<file path="config.mk">
export PLATFORM = ihp-sg13g2
export DESIGN_NAME = uart_mmio_ctrl
export DESIGN_NICKNAME = d
export VERILOG_FILES = /design/src/rtl/uart_mmio_pkg.sv /design/src/rtl/sync_fifo.sv /design/src/rtl/uart_mmio_ctrl.sv
export SDC_FILE = /design/constraint.sdc
export NUM_CORES = 1
export LEC_CHECK = 0
export ABC_AREA = 1
export BUFFER_PORTS_ARGS = -buffer_cell sg13g2_buf_2
export CAP_MARGIN = 20
export CORE_MARGIN = 17
export CORE_UTILIZATION = 30
export CTS_BUF_LIST = sg13g2_buf_8
export DETAILED_ROUTE_END_ITERATION = 10
export GPL_TIMING_DRIVEN = 1
export PLACE_DENSITY = 0.52
export SYNTH_ARGS = -nofsm -noshare
export SYNTH_HDL_FRONTEND = slang
export SYNTH_SLANG_ARGS = --single-unit
</file>
<file path="constraint.sdc">
create_clock -name clk -period 4.1 [get_ports clk]
set_input_delay 0.41 -clock clk [delete_from_list [all_inputs] [get_ports clk]]
set_output_delay 0.41 -clock clk [all_outputs]
set_load 0.005 [all_outputs]
</file>
<file path="src/rtl/uart_mmio_pkg.sv">
// Shared register map, status bit positions and default address region for the UART MMIO block.
// Pure constants and one helper; no storage, no timing, no flow control.
package uart_mmio_pkg;

    localparam logic [2:0] OFF_TX_STATUS = 3'd0;
    localparam logic [2:0] OFF_RX_STATUS = 3'd1;
    localparam logic [2:0] OFF_RX_DATA   = 3'd2;
    localparam logic [2:0] OFF_TX_DATA   = 3'd3;
    localparam logic [2:0] OFF_CYCLE     = 3'd4;
    localparam logic [2:0] OFF_CLEAR     = 3'd5;

    localparam int ST_READY_BIT = 0;
    localparam int ST_OVF_BIT   = 1;

    localparam logic [3:0] REGION_DEFAULT = 4'b1000;

    function automatic logic [31:0] status_word(input logic ready, input logic ovf);
        logic [31:0] w;
        w = '0;
        w[ST_READY_BIT] = ready;
        w[ST_OVF_BIT]   = ovf;
        return w;
    endfunction

endpackage

</file>
<file path="src/rtl/sync_fifo.sv">
// Synchronous FIFO with wrap-bit pointers; head is combinational, push/pop land on the next edge.
// Push when full is accepted only alongside a pop; pop when empty is ignored.
module sync_fifo #(
    parameter int WIDTH = 8,
    parameter int DEPTH = 8
) (
    input  logic             clk,
    input  logic             reset_n,
    input  logic             push,
    input  logic [WIDTH-1:0] push_dat,
    input  logic             pop,
    output logic [WIDTH-1:0] head,
    output logic             full,
    output logic             empty
);

    localparam int AW = $clog2(DEPTH);
    localparam logic [AW:0] PTR_ONE = 1;

    logic [AW:0]      wr_ptr_q, wr_ptr_d;
    logic [AW:0]      rd_ptr_q, rd_ptr_d;
    logic [WIDTH-1:0] mem_q [DEPTH];
    logic             do_push, do_pop;

    // Equal index with differing wrap bit means the writer has lapped the reader.
    assign empty   = (wr_ptr_q == rd_ptr_q);
    assign full    = (wr_ptr_q[AW-1:0] == rd_ptr_q[AW-1:0]) && (wr_ptr_q[AW] != rd_ptr_q[AW]);
    assign do_pop  = pop && !empty;
    assign do_push = push && (!full || do_pop);
    assign head    = mem_q[rd_ptr_q[AW-1:0]];

    always_comb begin
        wr_ptr_d = wr_ptr_q;
        rd_ptr_d = rd_ptr_q;
        if (do_push) wr_ptr_d = wr_ptr_q + PTR_ONE;
        if (do_pop)  rd_ptr_d = rd_ptr_q + PTR_ONE;
    end

    always_ff @(posedge clk or negedge reset_n) begin
        if (!reset_n) begin
            wr_ptr_q <= '0;
            rd_ptr_q <= '0;
        end else begin
            wr_ptr_q <= wr_ptr_d;
            rd_ptr_q <= rd_ptr_d;
        end
    end

    always_ff @(posedge clk) begin
        if (do_push) mem_q[wr_ptr_q[AW-1:0]] <= push_dat;
    end

endmodule

</file>
<file path="src/rtl/uart_mmio_ctrl.sv">
// Memory-mapped UART front end: register decode, TX/RX FIFOs, sticky overflow flags, cycle counter.
// Reads are zero-latency; TX drains and RX fills by valid/ready, RX ready drops while the RX FIFO is full.
module uart_mmio_ctrl
    import uart_mmio_pkg::*;
#(
    parameter int         TX_DEPTH  = 8,
    parameter int         RX_DEPTH  = 8,
    parameter logic [3:0] REGION    = REGION_DEFAULT,
    parameter int         CNT_WIDTH = 32
) (
    input  logic        clk,
    input  logic        reset_n,
    input  logic        rd_en,
    input  logic        wr_en,
    input  logic        stall,
    input  logic [31:0] addr,
    input  logic [31:0] wdata,
    output logic [31:0] rdata,
    output logic        hit,
    output logic [7:0]  DataIn,
    output logic        DataInValid,
    input  logic        DataInReady,
    input  logic [7:0]  DataOut,
    input  logic        DataOutValid,
    output logic        DataOutReady
);

    localparam logic [CNT_WIDTH-1:0] CNT_ONE = 1;

    logic [2:0]           reg_off;
    logic                 acc, rd_acc, wr_acc;
    logic                 tx_wr, clr_wr, cyc_wr;
    logic                 tx_full, tx_empty, tx_push, tx_pop;
    logic [7:0]           tx_head;
    logic                 rx_full, rx_empty, rx_push, rx_pop;
    logic [7:0]           rx_head;
    logic                 tx_ovf_set, rx_ovf_set;
    logic                 tx_ovf_q, tx_ovf_d;
    logic                 rx_ovf_q, rx_ovf_d;
    logic [CNT_WIDTH-1:0] cnt_q, cnt_d;
    logic [31:0]          rd_mux;
    logic                 unused_bits;

    assign hit     = (addr[31:28] == REGION) && (addr[27:5] == '0);
    assign reg_off = addr[4:2];
    assign acc     = hit && !stall;
    assign rd_acc  = acc && rd_en;
    assign wr_acc  = acc && wr_en;
    assign tx_wr   = wr_acc && (reg_off == OFF_TX_DATA);
    assign clr_wr  = wr_acc && (reg_off == OFF_CLEAR);
    assign cyc_wr  = wr_acc && (reg_off == OFF_CYCLE);

    // A store into a full TX FIFO still lands if the transmitter frees a slot on the same edge.
    assign tx_pop     = !tx_empty && DataInReady;
    assign tx_push    = tx_wr && (!tx_full || tx_pop);
    assign tx_ovf_set = tx_wr && tx_full && !tx_pop;

    assign rx_pop     = rd_acc && (reg_off == OFF_RX_DATA) && !rx_empty;
    assign rx_push    = DataOutValid && !rx_full;
    assign rx_ovf_set = DataOutValid && rx_full;

    assign DataIn       = tx_head;
    assign DataInValid  = !tx_empty;
    assign DataOutReady = !rx_full;

    sync_fifo #(.WIDTH(8), .DEPTH(TX_DEPTH)) u_tx_fifo (
        .clk      (clk),
        .reset_n  (reset_n),
        .push     (tx_push),
        .push_dat (wdata[7:0]),
        .pop      (tx_pop),
        .head     (tx_head),
        .full     (tx_full),
        .empty    (tx_empty)
    );

    sync_fifo #(.WIDTH(8), .DEPTH(RX_DEPTH)) u_rx_fifo (
        .clk      (clk),
        .reset_n  (reset_n),
        .push     (rx_push),
        .push_dat (DataOut),
        .pop      (rx_pop),
        .head     (rx_head),
        .full     (rx_full),
        .empty    (rx_empty)
    );

    always_comb begin
        // Set has priority over a same-cycle clear so no overflow event is lost.
        tx_ovf_d = tx_ovf_set || (tx_ovf_q && !(clr_wr && wdata[0]));
        rx_ovf_d = rx_ovf_set || (rx_ovf_q && !(clr_wr && wdata[1]));
        // The write cycle itself counts as 0, so the next cycle already reads 1.
        cnt_d    = cyc_wr ? CNT_ONE : cnt_q + CNT_ONE;
    end

    always_ff @(posedge clk or negedge reset_n) begin
        if (!reset_n) begin
            tx_ovf_q <= 1'b0;
            rx_ovf_q <= 1'b0;
            cnt_q    <= '0;
        end else begin
            tx_ovf_q <= tx_ovf_d;
            rx_ovf_q <= rx_ovf_d;
            cnt_q    <= cnt_d;
        end
    end

    always_comb begin
        rd_mux = '0;
        case (reg_off)
            OFF_TX_STATUS: rd_mux = status_word(!tx_full, tx_ovf_q);
            OFF_RX_STATUS: rd_mux = status_word(!rx_empty, rx_ovf_q);
            OFF_RX_DATA:   if (!rx_empty) rd_mux = {24'd0, rx_head};
            OFF_CYCLE:     rd_mux = 32'(cnt_q);
            default:       rd_mux = '0;
        endcase
        rdata = hit ? rd_mux : 32'd0;
    end

    assign unused_bits = ^{wdata[31:8], addr[1:0]};

endmodule

</file>
Word-level counts from Yosys, hierarchy flattened
Memory sizes are Yosys's and may differ from the RTL's.
Index checks and enable logic that the tools add are counted.
Word-level totals
  memories: 2
  flip-flop bits (word level): 50
  bits of input ports: 79
  word-level logic and storage cells: 74
  bits in writable memories: 128
  output and inout bits: 43
  latch bits: 0
  memory bits (read-only): 0
Operators by class
  bitwise logic cells: 0
  order comparisons: 0
  shifts and indexed selects: 0
  multiplexer cells: 8
  $add $sub $neg: 5
  reductions and logical operators: 40
  $mul: 0
  divide/modulo/power cells: 0
  equality and inequality tests: 12
Memory list
  u_rx_fifo.mem_q: words 8, bits a word 8, rd ports 1, clocked after memory_dff 0, wr ports 1, line sync_fifo.sv:22  | logic [WIDTH-1:0] mem_q [DEPTH];
  u_tx_fifo.mem_q: words 8, bits a word 8, rd ports 1, clocked after memory_dff 0, wr ports 1, line sync_fifo.sv:22
Operator list (count)
  $pmux W32 S4: 1
  $mux W32: 2
  $add A32 B1 Y32 const B: 1
  $logic_and A1 B1 Y1: 25
  $logic_not A23 Y1: 1
  $add A4 B1 Y4 const B: 4
  $eq A4 B4 Y1: 2
  $logic_not A1 Y1: 8
  $mux W8: 1
  $eq A3 B2 Y1 const B: 2
  $eq A3 B3 Y1: 2
  $eq A3 B3 Y1 const B: 2
  $logic_or A1 B1 Y1: 5
  $eq A4 B4 Y1 const B: 1
  $mux W1: 4
  $eq A3 B1 Y1 const B: 1
  $logic_not A3 Y1: 1
  $ne A1 B1 Y1: 2

Logic depth before layout (Yosys ltp)
Gate-level depths: netlist of run 1.
  depth in word-level cells: 11
  mapped depth: 14
  depth with buffers taken out: 14

By module
Synthesis of run 1 repeated with hierarchy kept, for this count alone.
Unflattened totals
  cell total of the unflattened synthesis: 1035
  area, all modules: 16377.8 um2
By module, submodules not included
  sync_fifo (u_rx_fifo): area an instance 6437.3 um2, sequential area each 3527.2 um2, cells each 394, times used 1
  sync_fifo (u_tx_fifo): area an instance 6411.9 um2, sequential area each 3527.2 um2, cells each 384, times used 1
  uart_mmio_ctrl: area an instance 3528.7 um2, sequential area each 1665.6 um2, cells each 257, times used 1

Worst setup path before layout of run 1
OpenSTA, ideal clock, no wires.
  path type: register to register
  from: reg cnt_q[0]
  to: reg cnt_q[29]
  data required time: 3.981 ns
  library setup time: 0.119 ns
  clock period less this slack: 2.011 ns
  slack: 2.089 ns
  arrival: 1.892 ns
  stages on the path, launching flop included: 14
  buffers on the path: 0
  cell sequence: dfrbpq_1 nand2_2 nor3_2 nand4_1 nor3_2 nand4_1 nor3_2 nand4_1 nor3_2 nand4_1 nor3_2 nand2_1 nand2_1 nor2b_2
On the way
  longest elaborated chain between the ends: 2
Ends and longest elaborated chain
  start: declaration: line uart_mmio_ctrl.sv:40  | logic [CNT_WIDTH-1:0] cnt_q, cnt_d;
  start signal: assignment: line uart_mmio_ctrl.sv:104  | cnt_q <= cnt_d;
  $add A32 B1 Y32: line uart_mmio_ctrl.sv:93  | cnt_d = cyc_wr ? CNT_ONE : cnt_q + CNT_ONE;
  $mux W32: line uart_mmio_ctrl.sv:93
  net cnt_d[29]: line uart_mmio_ctrl.sv:40
The timed path passes the listed nets, and every way through them passes these cells.
A chain may end at the register's enable or synchronous reset.

Final worst setup path of run 1
Ends and elaborated chain as after synthesis.

==> results of run 1 <==
==> state kept, by name (all words and copies together), names as in the netlist <==
name,flops
cnt_q,32
tx_ovf_q,1
u_rx_fifo.rd_ptr_q,4
u_tx_fifo.rd_ptr_q,4
u_tx_fifo.wr_ptr_q,4
u_rx_fifo.wr_ptr_q,4
u_rx_fifo.mem_q,64
u_tx_fifo.mem_q,64
rx_ovf_q,1
==> layer usage <==
| layer | vias to the layer above | share of wire [%] |
|---|---|---|
| Metal1 | 3910 | - |
| Metal2 | 3182 | 54 |
| Metal3 | 39 | 45 |
| Metal4 | 0 | 0.74 |
| Metal5 | - | 0 |
==> placed cells by master (no fill, tap or decap), types with 11 or more instances in the layout <==
cell type    n
buf_2       95
nand2_1    180
mux2_1      11
buf_8       49
nand2b_1    24
a22oi_1     12
tiehi      128
xnor2_1     18
buf_1       75
nor3_1      50
dfrbpq_1   178
o21ai_1    149
a221oi_1    20
nor2_1      57
nor4_1      12
inv_1       99
a21oi_1     38
nand3_1     38
==> power breakdown <==
group	internal [mW]	total, mW	switching (mW)
Sequential	2.78	2.90	0.113
Combinational	0.278	0.677	0.399
Clock	0.885	1.40	0.516
==> worst min-delay path by stage <==
stage                          start               endpoint  slack (ns)  depth (start not counted)
2_1_floorplan  u_rx_fifo.rd_ptr_q[3]  u_rx_fifo.rd_ptr_q[3]        0.26                          1
3_3_place_gp   u_rx_fifo.mem_q[5][0]  u_rx_fifo.mem_q[5][0]        0.28                          2
3_5_place_dp   u_tx_fifo.rd_ptr_q[3]  u_tx_fifo.rd_ptr_q[3]        0.28                          1
4_1_cts        u_rx_fifo.rd_ptr_q[3]  u_rx_fifo.rd_ptr_q[3]        0.28                          1
5_1_grt        u_tx_fifo.mem_q[5][7]  u_tx_fifo.mem_q[5][7]        0.30                          2
6_report       u_rx_fifo.rd_ptr_q[3]  u_rx_fifo.rd_ptr_q[3]        0.28                          1
==> worst register-to-register path, stage by stage, from the launching register on <==
cell and delay (ns):
dfrbpq_1 0.21, nand2_2 0.09, nor3_2 0.13, nand4_1 0.24, nor3_2 0.18, nand4_1 0.21
nor3_2 0.16, nand4_1 0.23, nor3_2 0.20, nand4_1 0.25, nor3_2 0.20, nand3_1 0.15
nand2_1 0.07, nor2b_2 0.03
==> through the flow <==
| stage | util (%) | instances |
|---|---|---|
| 6_report | 37.05 | 1283 |
| 5_1_grt | 37.05 | 1283 |
| 4_1_cts | 37.05 | 1283 |
| 3_5_place_dp | 34.62 | 1220 |
| 3_3_place_gp | 34.62 | 1220 |
| 2_1_floorplan | - | 1103 |
==> synthesized netlist by cell type <==
library cell	count	area [um2]
nand2_1	180	1306
dfrbpq_1	178	8720
o21ai_1	149	1352
inv_1	85	462.7
nor2_1	57	413.7
buf_1	53	384.7
nor3_1	50	453.6
a21oi_1	38	344.7
nand3_1	38	344.7
nand2b_1	24	217.7
a221oi_1	20	290.3
xnor2_1	18	261.3
a22oi_1	12	130.2
nor4_1	12	130.6
mux2_1	11	199.6
and3_1	9	114.3
nand4_1	9	97.98
nor2b_1	9	81.65
a21o_1	8	101.6
nor3_2	6	97.98
and2_1	3	27.22
xor2_1	3	43.55
nand2_2	1	10.89
nor2b_2	1	12.70
or4_1	1	14.52
tiehi	1	7.258
==> logic make-up (layout without fill, tap and decap cells) <==
group                  Yosys count  after routing
multiplexers                    11             11
buffers and inverters          138            318
other                            1            128
XOR/XNOR                        21             21
AND/OR/NAND/NOR                400            400
flip-flops                     178            178
AO/OA/AOI/OAI                  227            227
==> area by class of cell <==
type	instances	area [um2]
Timing Repair Buffer	170	1406
Multi-Input combinational cell	659	6047
Fill cell	3289	31940
Tie cell	128	929.0
Inverter	85	462.7
Clock inverter	14	76.20
Clock buffer	49	1156
Sequential cell	178	8720
==> flow_metrics.py, run 1 <==
metrics = {
    "worst_setup_path": {
        "reg2reg_slack_ns": 1.64,
        "critPathRequiredTime_ns": 4.29,
        "ff2ff_path_depth": 13,
        "end_kind": "flip-flop",
        "crit_fanout": 5,
        "cp.depth": 13,
        "crit_start": "cnt_q[0]",
        "cp_top_family": "simple AND/OR/NAND/NOR gates",
        "critPathKind": "reg -> reg",
        "crit_path_start_kind": "flip-flop",
        "regToRegEndpoint": "cnt_q[29]",
        "crit_arrival_ns": 2.65,
        "cp_slowest_cell": "nand4_1",
        "crit_top_cell": "nor3_2",
        "rr_startpoint": "cnt_q[0]",
        "cp_cell_sequence": "nand2_2, nor3_2, nand4_1, nor3_2, nand4_1, nor3_2, nand4_1, nor3_2, nand4_1, nor3_2, nand3_1, nand2_1, nor2b_2",
        "crit_buf_inv": 0,
        "endpoint": "cnt_q[29]",
        "worst_path_largest_cell_delay_ns": 0.25,
    },
    "synthesis": {
        "yosys_warnings": 1,
        "synthCells": 976,
        "yosys.area_share.simple_pct": 21.28,
        "ys_ff_latch": 178,
        "synth_comb_area_leader": "simple AND/OR/NAND/NOR gates",
        "netlist_area_um2": 15620,
        "synthMuxAreaShare_pct": 1.278,
        "synth.avg_cell_area_um2": 16.01,
        "synth_compound_area_share_pct": 14.20,
        "synth-xor-area-share_pct": 1.951,
        "seq_area_frac_synth_pct": 55.82,
        "yosysUniqueCellTypes": 26,
    },
    "grt": {
        "grtUsagemetal2_pct": 13.96,
        "grt_pass1_vias": 7626,
        "grt_max_degree": 17,
        "use_metal3_pct": 10.29,
        "grt-busiest-layer": "Metal2",
        "grt_pass1_wl_um": 48530,
        "grt_overflow": 0,
        "use_metal4_pct": 0,
        "grt_util_all_layers_pct": 5.977,
        "antenna_found_initial": 0,
    },
    "sta": {
        "finClkSkew_ns": 0.003279,
        "period_share_pct": 60.04,
        "finalHoldViolations": 0,
        "hold_ws_ns": 0.2806,
        "rsz0062_at_grt": "no",
        "finalCriticalPeriod_ns": 2.461,
        "tightestPinTransition_ns": 0.4127,
        "drv_fanout": 1,
        "final.setup.worst_slack_ns": 1.639,
        "drv_slew": 0,
        "setup_viol": 0,
        "tns_ns": 0,
        "maxSlewHeadroom_pct": 83.54,
        "max_freq_ghz": 0.4063,
    },
    "route": {
        "dr.first_iter.drc_count": 206,
        "wl_metal4_um": 230,
        "wl_metal3_um": 14000,
        "drc": 0,
        "wl_metal2_um": 16800,
        "wire_per_inst_um": 24.19,
        "ant_nets": 0,
        "routed_wirelength_um": 31030,
        "vias": 7131,
        "drtPass1Iterations": 4,
        "viasPerCell": 5.558,
    },
    "clock_network": {
        "cts_tree": "built",
        "cts-root-buf": "buf_8",
        "ctsHtreeMaxLevel": 5,
        "holdBufCountCts": 0,
        "cts_setup_buffers": 0,
        "clock-sinks": 178,
        "clk_latency_ns": 0.30,
        "ctsLongestPathBuffers": 3,
        "cts_made_buffers": 49,
        "cts_resized": 0,
        "clk_pin_slew_ns": 0.03,
    },
    "power_and_ir_drop": {
        "power_density_nw_per_um2": 264.7,
        "leakage_nw": 2070,
        "power_mw": 4.975,
        "peakVddDrop_mv": 3.441,
    },
    "floorplan": {
        "die_w_um": 262.2,
        "tapCellCount": 0,
        "rows": 59,
        "die-height_um": 262.2,
        "initial_core_util_pct": 30.79,
        "die-area_um2": 68750,
        "io_pins": 122,
        "fp.coreArea_um2": 50740,
    },
    "placement": {
        "preCtsSetupSlack_ns": 1.600,
        "io_buffer_count": 95,
        "dp_hpwl_um": 24010,
        "place.gp.congestion": 0.4875,
        "post_dp_cell_area_um2": 17570,
    },
    "outcome": {
        "status": "finished, violations left",
        "violations": "max-fanout violations",
    },
    "cells_and_area": {
        "antennaDiodeCount": 0,
        "nets": 1350,
        "drive_gt1_share_pct": 11.85,
        "area_growth_pct": 20.33,
        "postLayoutCellArea_um2": 18800,
    },
    "run": {
        "drv_cap": 0,
    },
    "worst_hold_path": {
        "hp-class": "reg -> reg",
    },
}
Power figures use the tool's default switching activity.
==> inputs of run 2 (changes only) <==
- ABC_AREA: 1 -> 0
- PLACE_DENSITY: 0.52 -> 0.51
- clock period: 4.1 -> 2.5 ns (I/O delays scaled with it)
==> run 2 against run 1 <==
  * The run still ends with max-fanout violations unresolved
  * Synthesized cell count is 27% lower
  * Setup slack lost 1.3 ns
  * Combinational power increased by 21%
  * Largest power group unchanged
  * Design area up 0.55%
  * Total power increased by 60%
  * Sequential cell count unchanged
  * Sequential share of layout area shrank 0.25 points
  * Critical endpoint is now rdata[0]
  * Register-to-register slack lost 1.1 ns
  * Via count fell by 22%
  * First-iteration DRC count is 0.49% higher
  * Utilization is 1.9 points lower
==> flow_metrics.py, run 2 <==
metrics = {
    "floorplan": {
        "tapCellCount": 0,
        "die_w_um": 267.9,
        "io_pins": 122,
        "die-height_um": 267.9,
        "rows": 61,
        "die-area_um2": 71770,
        "initial_core_util_pct": 30.51,
        "fp.coreArea_um2": 53790,
    },
    "worst_setup_path": {
        "critPathKind": "reg -> out",
        "crit_path_start_kind": "flip-flop",
        "crit_fanout": 7,
        "end_kind": "output port",
        "crit_arrival_ns": 1.92,
        "critPathRequiredTime_ns": 2.25,
    },
    "cells_and_area": {
        "postLayoutCellArea_um2": 18900,
        "drive_gt1_share_pct": 16.51,
        "antennaDiodeCount": 0,
        "nets": 1036,
        "layout_common_cells": "178 x dfrbpq_1, 148 x mux2_1, 128 x tiehi",
        "layout_commonest_cell": "dfrbpq_1",
        "area_growth_pct": 15.16,
    },
    "route": {
        "drc": 0,
        "wl_metal3_um": 13730,
        "dr.first_iter.drc_count": 207,
        "ant_nets": 0,
        "wl_metal4_um": 213,
        "routed_wirelength_um": 29790,
        "viasPerCell": 5.750,
        "wire_per_inst_um": 30.74,
        "wl_metal2_um": 15850,
        "drtPass1Iterations": 4,
        "vias": 5572,
    },
    "synthesis": {
        "synth.avg_cell_area_um2": 23.18,
        "yosys_warnings": 1,
        "synthTopCellsByCount": "178 x dfrbpq_1, 148 x mux2_1, 46 x nor2_1",
        "yosysUniqueCellTypes": 36,
        "netlist_area_um2": 16410,
        "ys_ff_latch": 178,
        "synth.top_cell.area_share_pct": 53.13,
        "synth_area_leader_cell": "dfrbpq_1",
        "synthFlopType": "dfrbpq_1",
        "seq_area_frac_synth_pct": 53.13,
        "synth.most_common_cell": "dfrbpq_1",
        "synthCells": 708,
        "synthTopCellsByArea": "dfrbpq_1 53%, mux2_1 16%, mux4_1 7.4%",
    },
    "sta": {
        "tightestPinTransition_ns": 0.8919,
        "tns_ns": 0,
        "maxSlewHeadroom_pct": 64.43,
        "period_share_pct": 86.81,
        "max_freq_ghz": 0.4608,
        "setup_viol": 0,
        "finalCriticalPeriod_ns": 2.170,
        "finalHoldViolations": 0,
        "rsz0062_at_grt": "no",
        "final.setup.worst_slack_ns": 0.3297,
        "hold_ws_ns": 0.1765,
        "drv_fanout": 1,
        "drv_slew": 0,
        "finClkSkew_ns": 0.006727,
    },
    "outcome": {
        "status": "finished, violations left",
        "violations": "max-fanout violations",
    },
    "clock_network": {
        "cts_tree": "built",
        "clock-sinks": 178,
        "holdBufCountCts": 0,
        "cts_made_buffers": 49,
        "cts-root-buf": "buf_8",
        "cts_setup_buffers": 0,
        "cts_resized": 0,
        "clk_latency_ns": 0.31,
        "ctsLongestPathBuffers": 3,
        "clk_pin_slew_ns": 0.03,
        "ctsHtreeMaxLevel": 5,
    },
    "grt": {
        "grt_pass1_wl_um": 45550,
        "grt_overflow": 0,
        "antenna_found_initial": 0,
        "grt_pass1_vias": 6194,
        "grt_util_all_layers_pct": 5.548,
        "grt_max_degree": 17,
    },
    "placement": {
        "place.gp.congestion": 0.5167,
        "post_dp_cell_area_um2": 17670,
        "io_buffer_count": 95,
        "preCtsSetupSlack_ns": 0.4548,
        "dp_hpwl_um": 21020,
    },
    "power_and_ir_drop": {
        "leakage_nw": 2278,
        "peakVddDrop_mv": 3.642,
        "power_density_nw_per_um2": 420.8,
    },
    "run": {
        "drv_cap": 0,
    },
    "worst_hold_path": {
        "hp-class": "in -> reg",
    },
}
[run 2: cell types whose count changed after synthesis, moves of 18 or more]
cell | previous run | this run
a21oi_1 | 38 | 2
and2_1 | 3 | 36
xor2_1 | 3 | 25
buf_1 | 53 | 29
a221oi_1 | 20 | 2
nor3_1 | 50 | 7
nand2_1 | 180 | 17
mux4_1 | 0 | 32
buf_4 | 0 | 22
mux2_1 | 11 | 148
o21ai_1 | 149 | 3
inv_1 | 85 | 10
[run 2: final timing paths]
| check | from | end | slack [ns] | cells past startpoint |
|---|---|---|---|---|
| min | DataInReady | u_tx_fifo.rd_ptr_q[0] | 0.18 | 3 |
| min reg2reg | u_tx_fifo.wr_ptr_q[2] | u_tx_fifo.wr_ptr_q[2] | 0.31 | 1 |
| max in group asynchronous | reset_n | cnt_q[9] | 1.67 | 4 |
| max | u_rx_fifo.rd_ptr_q[1] | rdata[0] | 0.33 | 7 |
| min in group asynchronous | reset_n | u_rx_fifo.wr_ptr_q[0] | 0.20 | 1 |
| max reg2reg | u_rx_fifo.rd_ptr_q[2] | u_rx_fifo.mem_q[6][5] | 0.51 | 5 |
[run 2: worst max-delay path: stages (launching register included)]
cell	delay, ns
dfrbpq_1	0.18
buf_1	0.21
buf_1	0.38
mux4_1	0.33
mux2_1	0.14
a221oi_1	0.16
nor2_1	0.10
buf_2	0.11
[run 2: final cells by class]
cell class / count / area [um2]
Clock inverter: 14 / 76.20
Timing Repair Buffer: 146 / 1234
Sequential cell: 178 / 8720
Inverter: 11 / 65.32
Clock buffer: 49 / 1156
Fill cell: 3396 / 34890
Multi-Input combinational cell: 443 / 6721
Tie cell: 128 / 929.0
[run 2: layer usage]
metal	global-route usage, %	up-vias	share of wire [%]
Metal5	0	-	0
Metal4	0	0	0.72
Metal3	9.382	18	46
Metal2	13.19	2504	53
Metal1	-	3050	-
[run 2: logic make-up (layout without fill, tap and decap cells)]
family | count (synthesis) | in the layout | synth area share (%)
AND/OR/NAND/NOR | 197 | 197 | 11.64
XOR/XNOR | 52 | 52 | 4.599
flip-flops | 178 | 178 | 53.13
AO/OA/AOI/OAI | 14 | 14 | 0.9159
multiplexers | 180 | 180 | 23.79
other | 1 | 128 | 0.04422
buffers and inverters | 86 | 220 | 5.881
[run 2: through the flow]
step	util, %	total power, mW	std cells
after global routing	35.14	8.269	969
after CTS	35.14	8.032	969
after detailed placement	32.85	5.667	906
final	35.14	7.954	969
after global placement	32.85	5.654	906
after floorplan	-	5.465	835
[run 2: report_power, final]
group,total (mW),internal [mW],switching [mW]
clock,2.34,1.45,0.882
combinational,0.822,0.529,0.294
sequential,4.79,4.60,0.194
total,7.95,6.58,1.37
==> inputs of run 3 (changes only) <==
- clock period: 2.5 -> 2.7 ns (I/O delays scaled with it)
==> run 3 against run 2 <==
  * Highest routed layer unchanged
  * Setup slack better by 0.25 ns
  * First-iteration DRC count grew 1.4%
  * Utilization about the same
  * Routed wire length shrank 1.4%
  * The flow still finishes with violations (max-fanout violations)
  * Sequential power down 7.3%
==> flow_metrics.py, run 3 (synthesis gave the netlist of run 2 again) <==
metrics = {
    "cells_and_area": {
        "postLayoutCoreUtil_pct": 35.10,
        "fin_cells": 966,
        "antennaDiodeCount": 0,
        "ff_latch_area_um2": 8720,
        "drive_gt1_share_pct": 16.67,
        "layout_commonest_cell": "dfrbpq_1",
        "area_growth_pct": 15.03,
        "nets": 1033,
        "fill_cells": 3367,
        "layout_common_cells": "178 x dfrbpq_1, 148 x mux2_1, 128 x tiehi",
        "multi_input_area_um2": 6721,
    },
    "sta": {
        "maxSlewHeadroom_pct": 63.46,
        "finalCriticalPeriod_ns": 2.125,
        "max_freq_ghz": 0.4706,
        "final.setup.worst_slack_ns": 0.5751,
        "drv_slew": 0,
        "finalHoldViolations": 0,
        "drv_fanout": 1,
        "tns_ns": 0,
        "period_share_pct": 78.70,
        "rsz0062_at_grt": "no",
        "setup_viol": 0,
        "finClkSkew_ns": 0.007467,
        "tightestPinTransition_ns": 0.9161,
    },
    "clock_network": {
        "cts_setup_buffers": 0,
        "ctsLongestPathBuffers": 3,
        "holdBufCountCts": 0,
        "clk_latency_ns": 0.31,
        "cts_made_buffers": 49,
        "cts_tree": "built",
        "clk_pin_slew_ns": 0.03,
        "cts_resized": 0,
        "clock-sinks": 178,
        "ctsHtreeMaxLevel": 5,
        "cts-root-buf": "buf_8",
    },
    "outcome": {
        "status": "finished, violations left",
        "violations": "max-fanout violations",
    },
    "grt": {
        "grt_pass1_wl_um": 44700,
        "grt_overflow": 0,
        "grt_pass1_vias": 6147,
        "grt_util_all_layers_pct": 5.433,
        "grt_max_degree": 17,
        "antenna_found_initial": 0,
    },
    "power_and_ir_drop": {
        "power_density_nw_per_um2": 390.1,
        "leakage_nw": 2284,
        "peakVddDrop_mv": 6.235,
    },
    "route": {
        "viasPerCell": 5.754,
        "drtPass1Iterations": 4,
        "dr.first_iter.drc_count": 210,
        "vias": 5558,
        "drc": 0,
        "ant_nets": 0,
        "wire_per_inst_um": 30.42,
        "routed_wirelength_um": 29380,
    },
    "worst_setup_path": {
        "end_kind": "output port",
        "rr_startpoint": "u_rx_fifo.rd_ptr_q[0]",
        "crit_fanout": 7,
        "regToRegEndpoint": "u_rx_fifo.mem_q[3][2]",
        "ff2ff_path_depth": 5,
        "critPathKind": "reg -> out",
        "critPathRequiredTime_ns": 2.43,
        "crit_arrival_ns": 1.85,
        "reg2reg_slack_ns": 0.63,
        "crit_path_start_kind": "flip-flop",
        "crit_start": "u_rx_fifo.rd_ptr_q[1]",
    },
    "run": {
        "drv_cap": 0,
    },
    "worst_hold_path": {
        "hp-class": "in -> reg",
        "hold_depth": 3,
        "min_from": "addr[3]",
        "holdPathEnd": "tx_ovf_q",
    },
    "floorplan": {
        "tapCellCount": 0,
        "fp.coreArea_um2": 53790,
        "die_w_um": 267.9,
        "initial_core_util_pct": 30.51,
        "io_pins": 122,
        "die-area_um2": 71770,
        "rows": 61,
        "die-height_um": 267.9,
    },
    "placement": {
        "dp_hpwl_um": 20870,
        "place_inst": 903,
        "place.gp.congestion": 0.5160,
        "io_buffer_count": 95,
        "preCtsSetupSlack_ns": 0.5399,
    },
}
## run 3: cell count changes in the layout (fill, tap and decap cells not counted), sizes merged
cell  previous run  this run
buf            195       192
## run 3: per-stage QoR
step | area, um2 | total power, mW | hold WS (ns)
floorplan | 17330 | 5.060 | 0.2769
global placement | 17650 | 5.234 | 0.2936
detailed placement | 17650 | 5.243 | 0.2952
CTS | 18880 | 7.430 | 0.1810
global route | 18880 | 7.639 | 0.1906
finish | 18880 | 7.366 | 0.2037
## run 3: final cells by class
class	instances	area share, %
clock buffers	49	6.121
tie cells	128	4.920
inverters	11	0.3460
flip-flops and latches	178	46.19
clock inverters	14	0.4036
repair buffers	143	6.429
multi-input cells	443	35.59
## run 3: report_power, final
part / internal [mW] / switching [mW]
Combinational: 0.489 / 0.272
Clock: 1.35 / 0.816
Sequential: 4.26 / 0.181
Total: 6.09 / 1.27
## run 3: critical path, stage by stage (launching register included)
cell and delay, ns:
dfrbpq_1 0.34, buf_1 0.39, mux4_1 0.33, mux2_1 0.16, a221oi_1 0.16, nor2_1 0.09, buf_2 0.09
## run 3: worst max-delay path by stage
stage | to | slack (ns)
6_report | rdata[0] | 0.58
3_5_place_dp | u_tx_fifo.mem_q[3][3] | 0.54
5_1_grt | rdata[0] | 0.40
4_1_cts | rdata[0] | 0.50
3_3_place_gp | u_tx_fifo.mem_q[7][3] | 0.56
2_1_floorplan | u_tx_fifo.mem_q[4][0] | 1.26
## run 3: metal layers
layer   vias up  track usage [%]  wire [um]
Metal5        -                0          0
Metal4        0                0        120
Metal3       20            9.096      13600
Metal2     2492            13.03      15660
Metal1     3046                -          -
